$ cat src/rtl/serial_ripple_sub.sv
// serial_ripple_sub: bit-serial ripple-borrow subtractor that recovers B = sum - A
// from a carry-ripple-add result. It processes one bit per clock through a single
// full-subtractor cell. It also flags results that no legal WIDTH-bit add could produce.
module serial_ripple_sub #(
  parameter int WIDTH = 8
) (
  input  logic             clk,
  input  logic             rst,
  input  logic             start,
  input  logic [WIDTH:0]   sum,
  input  logic [WIDTH-1:0] A,
  output logic             busy,
  output logic             done,
  output logic [WIDTH-1:0] B,
  output logic             underflow,
  output logic             overflow
);

  localparam int CW = $clog2(WIDTH + 1);

  typedef enum logic {IDLE = 1'b0, RUN = 1'b1} state_t;

  state_t          state_q, state_d;
  logic [WIDTH:0]  m_q, m_d;      // minuend shift register
  logic [WIDTH:0]  s_q, s_d;      // subtrahend shift register
  logic [WIDTH:0]  res_q, res_d;  // difference, filled from the MSB end
  logic            borrow_q, borrow_d;
  logic [CW-1:0]   cnt_q, cnt_d;
  logic [WIDTH-1:0] b_q, b_d;
  logic            uf_q, uf_d;
  logic            of_q, of_d;
  logic            done_q, done_d;

  logic            last_bit;
  logic            diff_bit;
  logic            borrow_nxt;

  assign last_bit = (cnt_q == CW'(WIDTH));

  // State register and datapath flops; reset wins over everything.
  always_ff @(posedge clk) begin
    if (rst) begin
      state_q  <= IDLE;
      m_q      <= '0;
      s_q      <= '0;
      res_q    <= '0;
      borrow_q <= 1'b0;
      cnt_q    <= '0;
      b_q      <= '0;
      uf_q     <= 1'b0;
      of_q     <= 1'b0;
      done_q   <= 1'b0;
    end else begin
      state_q  <= state_d;
      m_q      <= m_d;
      s_q      <= s_d;
      res_q    <= res_d;
      borrow_q <= borrow_d;
      cnt_q    <= cnt_d;
      b_q      <= b_d;
      uf_q     <= uf_d;
      of_q     <= of_d;
      done_q   <= done_d;
    end
  end

  // Next state: accept start only when idle, and leave RUN after the last bit.
  always_comb begin
    state_d = state_q;
    case (state_q)
      IDLE:    if (start)    state_d = RUN;
      RUN:     if (last_bit) state_d = IDLE;
      default:               state_d = IDLE;
    endcase
  end

  // FSM outputs.
  always_comb begin
    busy = (state_q == RUN);
  end

  // Full-subtractor cell plus operand/result shifting and result capture.
  always_comb begin
    diff_bit   = m_q[0] ^ s_q[0] ^ borrow_q;
    borrow_nxt = (~m_q[0] & s_q[0]) | (~m_q[0] & borrow_q) | (s_q[0] & borrow_q);

    m_d      = m_q;
    s_d      = s_q;
    res_d    = res_q;
    borrow_d = borrow_q;
    cnt_d    = cnt_q;
    b_d      = b_q;
    uf_d     = uf_q;
    of_d     = of_q;
    done_d   = 1'b0;

    if (state_q == IDLE) begin
      if (start) begin
        m_d      = sum;
        s_d      = {1'b0, A};
        borrow_d = 1'b0;
        cnt_d    = '0;
        uf_d     = 1'b0;
        of_d     = 1'b0;
      end
    end else begin
      m_d      = m_q >> 1;
      s_d      = s_q >> 1;
      res_d    = {diff_bit, res_q[WIDTH:1]};
      borrow_d = borrow_nxt;
      cnt_d    = cnt_q + CW'(1);
      if (last_bit) begin
        // res_d now holds the whole WIDTH+1-bit difference, with bit 0 at the LSB.
        b_d    = res_d[WIDTH-1:0];
        uf_d   = borrow_nxt;
        of_d   = diff_bit & ~borrow_nxt;
        done_d = 1'b1;
      end
    end
  end

  assign done      = done_q;
  assign B         = b_q;
  assign underflow = uf_q;
  assign overflow  = of_q;

endmodule

$ cat config.mk
export PLATFORM = ihp-sg13g2
export DESIGN_NAME = serial_ripple_sub
export DESIGN_NICKNAME = d
export VERILOG_FILES = /design/src/rtl/serial_ripple_sub.sv
export SDC_FILE = /design/constraint.sdc
export NUM_CORES = 1
export LEC_CHECK = 0
export BUFFER_PORTS_ARGS = -buffer_cell sg13g2_buf_2
export CAP_MARGIN = 20
export CORE_ASPECT_RATIO = 1.2
export CORE_UTILIZATION = 52
export CTS_BUF_LIST = sg13g2_buf_16
export CTS_CLUSTER_SIZE = 4
export DETAILED_ROUTE_END_ITERATION = 7
export PLACE_DENSITY = 0.76
export REMOVE_ABC_BUFFERS = 1
export SYNTH_ARGS = -nofsm -noshare
export SYNTH_HDL_FRONTEND = slang
export SYNTH_SLANG_ARGS = --single-unit
$ cat constraint.sdc
create_clock -name clk -period 0.98 [get_ports clk]
set_input_delay 0.049 -clock clk [delete_from_list [all_inputs] [get_ports clk]]
set_output_delay 0.049 -clock clk [all_outputs]
set_load 0.01 [all_outputs]
* Word level (Yosys, flattened, before mapping)
Index checks and enable logic that the tools add are counted.
Storage, ports and cells: register bits after elaboration 43, input bits 20, output and inout port bits 12, logic and storage cells 46
Cells by class: add/sub/neg operators 1, eq/ne operators 2, multiplexer cells 16, bitwise logic cells 11, reductions and logical operators 5
Operators with widths (count):
- $mux W8 | 4
- $mux W1 | 9
- $mux W4 | 2
- $add A4 B1 Y4 const B | 1
- $and A1 B1 Y1 | 4
- $eq A4 B4 Y1 const B | 1
- $reduce_and A2 Y1 | 2
- $reduce_or A2 Y1 | 2
- $not A1 Y1 | 3
- $ne A2 B1 Y1 const B | 1
- $or A1 B1 Y1 | 2
- $pmux W1 S2 | 1
- $reduce_bool A2 Y1 | 1
- $xor A1 B1 Y1 | 2

* Longest topological paths before layout
Gate-level depths: netlist (run 1).
depth in word-level cells 8, gate-level depth with buffers 6, depth with buffers taken out 4

* Least setup slack after synthesis (run 1)
OpenSTA, ideal clock, no wires.
path kind register to register, start reg state_q (netlist: busy), end reg of_q (netlist: overflow), library setup time 0.124 ns, data arrival time 0.743 ns, required time 0.856 ns, slack 0.113 ns, cell stages (with the launch flop) 6, path buffers 1, clock period less this slack 0.867 ns, cells stage by stage dfrbpq_1 > buf_8 > nor2b_2 > nand3_1 > or3_1 > a21oi_2
Between the ends: cells in the longest elaborated chain, start to end 2, elaborated cells on any way between the ends 4, classes of those cells eq/ne (1); mux (1); reduce/logical (2)
Ends and longest elaborated chain:
- from (decl) | line 23 | state_t state_q, state_d;
- from (signal assigned) | line 54 | state_q <= state_d;
- $ne A2 B1 Y1 (no source line) or $reduce_bool A2 Y1 (tied branches)
- $reduce_and A2 Y1 (no source line)
- to (signal assigned) | line 51 | of_q <= 1'b0;
- to (signal assigned) | line 62 | of_q <= of_d;
- to (decl) | line 31 | logic of_q, of_d;
Parallel ways exist; a longest one is shown, timed or not. A chain may end at the register's enable or synchronous reset.

* Final worst setup path (run 1)
start reg state_q (netlist: busy), end reg b_q[2] (netlist: B[2])
Between the ends: cells in the longest elaborated chain, start to end 1
Ends and longest elaborated chain:
- $reduce_and A2 Y1 (no source line)
- to (signal assigned) | line 49 | b_q <= '0;
- to (signal assigned) | line 60 | b_q <= b_d;
- to (decl) | line 29 | logic [WIDTH-1:0] b_q, b_d;
Every way passes these cells.

==> results of run 1 <==
## layout by cell type (no fill, tap or decap), types with 2 or more instances in the layout
cell | synthesis | final
tiehi | 1 | 42
buf_2 | 4 | 37
dfrbpq_1 | 42 | 41
a21oi_1 | 38 | 38
buf_16 | 0 | 9
nand3_1 | 3 | 3
nor2b_1 | 4 | 4
buf_1 | 8 | 17
mux2_1 | 15 | 15
nand4_1 | 2 | 2
nor3_1 | 4 | 4
nand2_1 | 64 | 64
nor2_1 | 6 | 6
nand2b_1 | 3 | 3
xnor2_1 | 2 | 2
inv_1 | 3 | 9
## synth_stat cells (all sizes together), types with 2 or more instances
cell type | number | share of area (%)
dfrbpq | 42 | 56
nand4 | 2 | 0.59
mux2 | 15 | 7.4
nand2b | 3 | 0.74
nand2 | 64 | 13
inv | 3 | 0.45
nand3 | 3 | 0.74
nor2b | 5 | 1.3
buf | 16 | 4.7
nor2 | 6 | 1.2
a21oi | 39 | 9.8
nor3 | 4 | 0.99
xnor2 | 2 | 0.79
## power by group through the flow
| stage | Clock (mW) | Combinational (mW) | Sequential, mW |
|---|---|---|---|
| final | 1.89 | 0.219 | 2.41 |
| after global routing | 2.00 | 0.248 | 2.41 |
| after CTS | 1.92 | 0.218 | 2.41 |
| after detailed placement | 0 | 0.216 | 2.43 |
| after global placement | 0 | 0.213 | 2.42 |
| after floorplan | 0 | 0.112 | 2.43 |
## sequential cells by signal, indices dropped and copies added (netlist names)
name,count
m_q,9
B,8
res_q,8
s_q,8
cnt_q,4
borrow_q,1
busy,1
done,1
overflow,1
underflow,1
## worst max-delay path: cells and delay by family (launching register included)
kind                   cells  cell delay (ns)
and+or+nand+nor            3             0.38
AOI/OAI and AO/OA          1             0.08
DFF                        1             0.20
buffers and inverters      1             0.11
## repair_timing
item                                   CTS  global route
setup buffers                            0             0
endpoints found under the hold margin    0             0
setup endpoints to repair                0             9
gates resized for setup                  0             4
## final cells by class
class / count / share of cell area [%]
inverter: 3 / 0.3470
clock inverter: 6 / 0.6939
multi-input combinational: 150 / 29.99
sequential: 42 / 43.75
timing repair buffer: 55 / 10.06
tie: 42 / 6.476
clock buffer: 9 / 8.674
## cells by family (layout without fill, tap and decap cells)
group | Yosys count | after routing | synth area share [%]
buffers and inverters | 19 | 73 | 5.102
xor gates and xnor gates | 2 | 2 | 0.7925
AOI/OAI and AO/OA | 43 | 43 | 11.09
other | 1 | 42 | 0.1981
DFF | 42 | 42 | 56.17
muxes | 15 | 15 | 7.429
and+or+nand+nor | 90 | 90 | 19.22
## metal layers
metal	part of all wire (%)	track usage [%]
Metal3	41	9.295
Metal5	0.41	0
Metal4	1.9	0
Metal2	56	17.21
## path summary, 6_finish.rpt
path,from,end,slack [ns],cells past startpoint
min reg2reg,B[3],B[3],0.29,2
max reg2reg,busy,B[2],0.09,5
min,rst,s_q[3],0.05,2
max,busy,B[2],0.09,5
==> impl_metrics.json, run 1 <==
{
  "synthCells": 212,
  "endpoint_kind": "flop",
  "antenna_cells": 0,
  "wl_metal3_um": 2407,
  "nets": 323,
  "dp_hpwl_um": 4459,
  "antenna_found_initial": 0,
  "finish.utilization_pct": 70.93,
  "die_h_um": 126.9,
  "total_power_mw": 4.516,
  "p_int_mw": 3.839,
  "ys_types": 26,
  "clk_pin_slew_ns": 0.02,
  "dr.pass1.iters": 4,
  "instances_no_fill": 307,
  "multiInputGateArea_mm2": 0.001412,
  "ioPinCount": 32,
  "cts.sinks": 42,
  "fmax_mhz": 1117,
  "crit_type": "flop to flop",
  "dpl-instance-area_mm2": 0.004260,
  "drtIter0Drc": 78,
  "syn_area_per_cell_um2": 17.28,
  "nFillCells": 317,
  "synth-seq-cells": 42,
  "wl_per_cell_um": 18.99,
  "maxSlewHeadroom_pct": 93.29,
  "grt_max_degree": 9,
  "clockBufferDepth": 2,
  "synth_warnings": 1,
  "seqCellArea_mm2": 0.002059,
  "layout-drive-gt1-share_pct": 16.61,
  "drt_wl_total_um": 5830,
  "cts_hold_buffers": 0,
  "cp.arrival_ns": 0.92,
  "metal4_wirelength_um": 110,
  "grt_usage_pct": 6.373,
  "synth_area_mm2": 0.003663,
  "hold_viol": 0,
  "hold_class": "input port to flop",
  "cts-root-buf": "buf_16",
  "swShare_pct": 14.98,
  "ant_nets": 0,
  "finClkSkew_ns": 0.002235,
  "place.port_buffers": 31,
  "place.gp.congestion": 0.5023,
  "coreArea_mm2": 0.006635,
  "power.density_mw_per_mm2": 959.5,
  "rsz0062_at_grt": "no",
  "wl_metal2_um": 3287,
  "drv_fanout": 0,
  "cts_tree": "done",
  "layout_setup_ws_ns": 0.08506,
  "power.leakage_nw": 148.5,
  "critPathLaunchType": "flop",
  "status": "finished, final reports clean",
  "dp.cells": 292,
  "combinationalPowerShare_pct": 4.8,
  "fin_crit_sh_pct": 91.32,
  "vias_per_cell": 5.000,
  "drc_errors": 0,
  "finalCriticalPeriod_ns": 0.8949,
  "fp-row-count": 23,
  "num_vias": 1535,
  "grt_pass1_wl_um": 9835,
  "cp.required_ns": 1.01,
  "clk_latency_ns": 0.16,
  "seq_area_frac_synth_pct": 56.17,
  "maxCapViolations": 0,
  "p_seq_share_pct": 53.4,
  "finalSetupViolations": 0,
  "first_global_vias": 1628,
  "nWellTaps": 0,
  "p_clk_share_pct": 41.8,
  "synth_top_flop_cell": "dfrbpq_1",
  "cpMaxStageDelayCell": "dfrbpq_2",
  "whs_ns": 0.05301,
  "htreeDepth": 3,
  "tightest_slew_ns": 0.1683,
  "worstPathMaxFanout": 6,
  "irDropWorstVdd_mv": 9.273,
  "stdcell_area_mm2": 0.004707,
  "place_ws_ns": 0.06479,
  "start_util_pct": 55.21,
  "finalMaxSlewViolations": 0,
  "setup-tns-final_ns": 0,
  "max_stage_delay_ns": 0.20,
  "cts_buffers": 9,
  "grt_overflow_total": 0,
  "p_switching_mw": 0.6763,
  "die_area_mm2": 0.01417,
  "die_w_um": 111.6,
  "syn_to_final_growth_pct": 28.48,
  "path_cells": "nor2b_2 > and3_2 > buf_2 > nand2_1 > a21oi_1"
}
No activity file was read; power rests on OpenSTA's default activity.
==> run 2, diff against run 1 <==
- CORE_UTILIZATION: 52 -> 30
- PLACE_DENSITY: 0.76 -> not set
==> run 2 against run 1 <==
  * Routed wire length shrank 1.8%
  * Clock power is essentially flat
  * Global-route usage shrank 2.3 points
  * Critical path depth is the same
  * Non-clock buffer count grew 1
  * Largest power group unchanged
==> impl_metrics.json, run 2 (synthesis results as in run 1) <==
{
  "hold_viol": 0,
  "die_h_um": 156.1,
  "instances_no_fill": 308,
  "rsz0062_at_grt": "no",
  "nFillCells": 747,
  "wl_metal2_um": 3050,
  "crit_type": "flop to flop",
  "grt_max_degree": 9,
  "maxCapViolations": 0,
  "cp.arrival_ns": 0.91,
  "cts_tree": "done",
  "dp_hpwl_um": 4500,
  "htreeDepth": 3,
  "regMostFlops": "m_q",
  "path_cells": "nor2_1 > and3_1 > buf_2 > nand2_1 > a21oi_1",
  "p_int_mw": 3.840,
  "fmax_mhz": 1139,
  "crit_family": "simple AND/OR/NAND/NOR gates",
  "coreArea_mm2": 0.01176,
  "worst-path-buf-inv": 1,
  "place_ws_ns": 0.02871,
  "max_stage_delay_ns": 0.19,
  "finalMaxSlewViolations": 0,
  "clk_latency_ns": 0.16,
  "ant_nets": 0,
  "r2r_setup_slack_ns": 0.10,
  "p_switching_mw": 0.6898,
  "metal4_wirelength_um": 47,
  "dp.cells": 291,
  "antenna_found_initial": 0,
  "wl_per_cell_um": 18.58,
  "p_clk_share_pct": 42.0,
  "drc_errors": 0,
  "clockBufferDepth": 2,
  "largest_register_ffs": 9,
  "grt_usage_pct": 4.047,
  "place.port_buffers": 31,
  "grt_overflow_total": 0,
  "finalSetupViolations": 0,
  "hold_end": "m_q[8]",
  "endpoint_kind": "flop",
  "fp-row-count": 31,
  "whs_ns": 0.07205,
  "layout_setup_ws_ns": 0.1021,
  "antenna_cells": 0,
  "finClkSkew_ns": 0.002982,
  "total_power_mw": 4.531,
  "combinationalPowerShare_pct": 4.9,
  "mostFrequentLayoutCells": "64 x nand2_1, 42 x dfrbpq_1, 42 x tiehi, 41 x buf_2, 38 x a21oi_1",
  "hp-start": "sum[8]",
  "p_seq_share_pct": 53.1,
  "layout-drive-gt1-share_pct": 17.53,
  "power.leakage_nw": 460.3,
  "tightest_slew_ns": 0.1563,
  "maxSlewHeadroom_pct": 93.77,
  "nWellTaps": 0,
  "whs_path_depth": 3,
  "drtIter0Drc": 45,
  "grt_pass1_wl_um": 9367,
  "cp.required_ns": 1.01,
  "place.gp.congestion": 0.4814,
  "num_vias": 1532,
  "die_w_um": 135.9,
  "cts.sinks": 42,
  "reg2reg_depth": 5,
  "dr.pass1.iters": 4,
  "status": "finished, final reports clean",
  "finalCriticalPeriod_ns": 0.8779,
  "cts_buffers": 9,
  "irDropWorstVdd_mv": 9.588,
  "fin_crit_sh_pct": 89.58,
  "clk_pin_slew_ns": 0.02,
  "cts-root-buf": "buf_16",
  "cts_hold_buffers": 0,
  "swShare_pct": 15.23,
  "die_area_mm2": 0.02120,
  "power.density_mw_per_mm2": 958.5,
  "drt_wl_total_um": 5724,
  "finish.utilization_pct": 40.21,
  "r2r-end": "B[0]",
  "critPathLaunchType": "flop",
  "final_common_cell": "nand2_1",
  "drv_fanout": 0,
  "nets": 324,
  "cpMaxStageDelayCell": "dfrbpq_1",
  "vias_per_cell": 4.974,
  "wl_metal3_um": 2627,
  "syn_to_final_growth_pct": 29.02,
  "worstPathMaxFanout": 8,
  "ioPinCount": 32,
  "start_util_pct": 31.16,
  "first_global_vias": 1601,
  "hold_class": "input port to flop",
  "rr_startpoint": "cnt_q[2]"
}
==> run 2: cell count changes in the layout (fill, tap and decap cells not counted), sizes merged <==
cell | previous run | this run
buf | 64 | 65
==> run 2: per-stage QoR <==
step | TNS (ns) | cell area (µm²)
global route | 0 | 4727
CTS | 0 | 4699
floorplan | -6.937 | 3790
finish | 0 | 4727
global placement | 0 | 4257
detailed placement | 0 | 4257
==> run 2: repair_timing <==
action	4_1_cts	5_1_grt
setup buffers	0	2
resized for setup	1	3
hold endpoints to repair	0	0
gates cloned	0	0
pin swaps	0	1
endpoints found under the setup margin	1	14
==> run 2: worst max-delay path by stage <==
stage	start	end	slack [ns]	depth (start not counted)
finish	cnt_q[2]	B[0]	0.10	5
floorplan	busy	overflow	-0.37	4
global placement	cnt_q[2]	overflow	0.06	4
global route	cnt_q[2]	B[2]	0.02	5
detailed placement	busy	s_q[3]	0.03	5
CTS	busy	busy	0.01	4
==> run 2: final cells by class <==
type / count / area [µm²] / share of cell area (%)
sequential: 42 / 2058 / 43.53
clock inverter: 6 / 32.66 / 0.6910
clock buffer: 9 / 408.2 / 8.637
tie: 42 / 304.8 / 6.449
timing repair buffer: 56 / 495.3 / 10.48
multi-input combinational: 150 / 1412 / 29.87
inverter: 3 / 16.33 / 0.3455
==> run 2: layer usage <==
layer | GRT usage, % | vias to the layer above | share of wire [%]
Metal1 | - | 881 | -
Metal2 | 9.492 | 643 | 53
Metal3 | 6.937 | 8 | 46
Metal4 | 0 | 0 | 0.82
Metal5 | 0 | - | 0
==> run 2: worst reg2reg max path, stage by stage, from the launching register on <==
cell and delay [ns]:
dfrbpq_1 0.19, nor2_1 0.10, and3_1 0.19, buf_2 0.14, nand2_1 0.07, a21oi_1 0.07
==> run 2: power groups by stage <==
stage | Clock [mW] | Combinational (mW) | Sequential, mW
final | 1.90 | 0.221 | 2.41
after global routing | 2.01 | 0.251 | 2.41
after CTS | 1.94 | 0.219 | 2.41
after detailed placement | 0 | 0.217 | 2.42
after global placement | 0 | 0.219 | 2.42
after floorplan | 0 | 0.112 | 2.43
==> run 3, diff against run 2 <==
- CORE_UTILIZATION: 30 -> 45
- PLACE_DENSITY: not set -> 0.67
==> run 3 against run 2 <==
  * Fmax down 4.8%
  * Largest power group unchanged
  * Critical path depth up 1
  * Largest cell class unchanged
  * Critical path type unchanged
  * Highest routed layer unchanged
  * Cell count down 0.65%
==> impl_metrics.json, run 3 (synthesis results as in run 1) <==
{
  "status": "finished, final reports clean",
  "hold_viol": 0,
  "cp.arrival_ns": 0.96,
  "fp-row-count": 25,
  "start_util_pct": 47.23,
  "cts_buffers": 9,
  "htreeDepth": 3,
  "clk_pin_slew_ns": 0.02,
  "multiInputGateArea_mm2": 0.001412,
  "reg2reg_depth": 6,
  "finalMaxSlewViolations": 0,
  "dp_hpwl_um": 4331,
  "drt_wl_total_um": 5760,
  "clockBufferDepth": 2,
  "place.port_buffers": 31,
  "finalCriticalPeriod_ns": 0.9218,
  "grt_max_degree": 9,
  "wl_per_cell_um": 18.82,
  "coreArea_mm2": 0.007757,
  "num_vias": 1550,
  "irDropWorstVdd_mv": 21.46,
  "endpoint_kind": "flop",
  "grt_usage_pct": 5.398,
  "fmax_mhz": 1085,
  "largest_register_ffs": 9,
  "finish.utilization_pct": 60.84,
  "power.density_mw_per_mm2": 957.4,
  "die_area_mm2": 0.01571,
  "nWellTaps": 0,
  "syn_to_final_growth_pct": 28.83,
  "ioPinCount": 32,
  "dp.cells": 289,
  "maxSlewHeadroom_pct": 93.58,
  "finClkSkew_ns": 0.001438,
  "antenna_cells": 0,
  "tightest_slew_ns": 0.1610,
  "drtIter0Drc": 56,
  "startpoint": "busy",
  "drc_errors": 0,
  "clk_latency_ns": 0.16,
  "cts-root-buf": "buf_16",
  "cp.required_ns": 1.02,
  "grt_pass1_wl_um": 9273,
  "cts_hold_buffers": 0,
  "die_h_um": 133.8,
  "first_global_vias": 1600,
  "rr_startpoint": "busy",
  "cts_tree": "done",
  "final_common_cell": "nand2_1",
  "fin_crit_sh_pct": 94.07,
  "power.leakage_nw": 214.0,
  "finalSetupViolations": 0,
  "crit_type": "flop to flop",
  "hp-start": "rst",
  "seqCellArea_mm2": 0.002058,
  "hold_class": "input port to flop",
  "critPathLaunchType": "flop",
  "vias_per_cell": 5.065,
  "mostFrequentLayoutCells": "64 x nand2_1, 42 x dfrbpq_1, 42 x tiehi, 40 x buf_2, 38 x a21oi_1",
  "setup-tns-final_ns": 0,
  "nets": 322,
  "place.gp.congestion": 0.4956,
  "drv_fanout": 0,
  "cts.sinks": 42,
  "die_w_um": 117.4,
  "antenna_found_initial": 0,
  "nFillCells": 420,
  "dr.pass1.iters": 4,
  "whs_path_depth": 2,
  "maxCapViolations": 0,
  "instances_no_fill": 306,
  "worstPathMaxFanout": 8,
  "layout-drive-gt1-share_pct": 17.32,
  "regMostFlops": "m_q",
  "ant_nets": 0,
  "grt_overflow_total": 0
}
[run 3: cell types whose count changed in the layout (fill, tap and decap cells not counted), sizes merged]
cell  change
buf       -2
[run 3: timing repair]
action / in CTS / in global routing
setup buffers: 0 / 2
setup endpoints to repair: 1 / 18
pin swaps: 0 / 1
gates resized for setup: 1 / 4
[run 3: stage by stage]
| stage | area, µm² | hold slack, ns | setup WS [ns] | total power [mW] |
|---|---|---|---|---|
| 3_5_place_dp | 4251 | 0.2255 | 0.04952 | 2.637 |
| 6_report | 4719 | 0.05822 | 0.05816 | 4.518 |
| 4_1_cts | 4694 | 0.04802 | 0.03007 | 4.555 |
| 3_3_place_gp | 4251 | 0.2203 | 0.05043 | 2.636 |
| 2_1_floorplan | 3790 | 0.09890 | -0.3685 | 2.541 |
| 5_1_grt | 4719 | 0.06268 | -0.0003161 | 4.657 |
[run 3: worst paths after layout]
path                   end  slack, ns
setup reg to reg  cnt_q[1]       0.06
hold reg to reg     m_q[4]       0.29
hold / removal    overflow       0.06
setup / recovery  cnt_q[1]       0.06
[run 3: power breakdown]
part / internal [mW] / switching, mW
combinational: 0.100 / 0.119
sequential: 2.39 / 0.0188
clock: 1.35 / 0.541
[run 3: cell type report]
class / count / share of cell area [%]
flip-flops and latches: 42 / 43.60
multi-input cells: 150 / 29.91
repair buffers: 54 / 10.34
clock buffers: 9 / 8.651
tie cells: 42 / 6.459
clock inverters: 6 / 0.6920
inverters: 3 / 0.3460
[run 3: critical path, stage by stage (launching register included)]
cell	delay (ns)
dfrbpq_1	0.17
buf_2	0.11
buf_2	0.12
nor2_1	0.15
nand2b_1	0.11
a22oi_1	0.08
nor2_1	0.06
[run 3: routing by layer]
metal	share of wire, %	vias up	GRT usage (%)	wire length, µm
Metal4	0.56	0	0	32
Metal1	-	877	-	-
Metal5	0	-	0	0
Metal2	56	667	13.75	3233
Metal3	43	6	8.529	2495
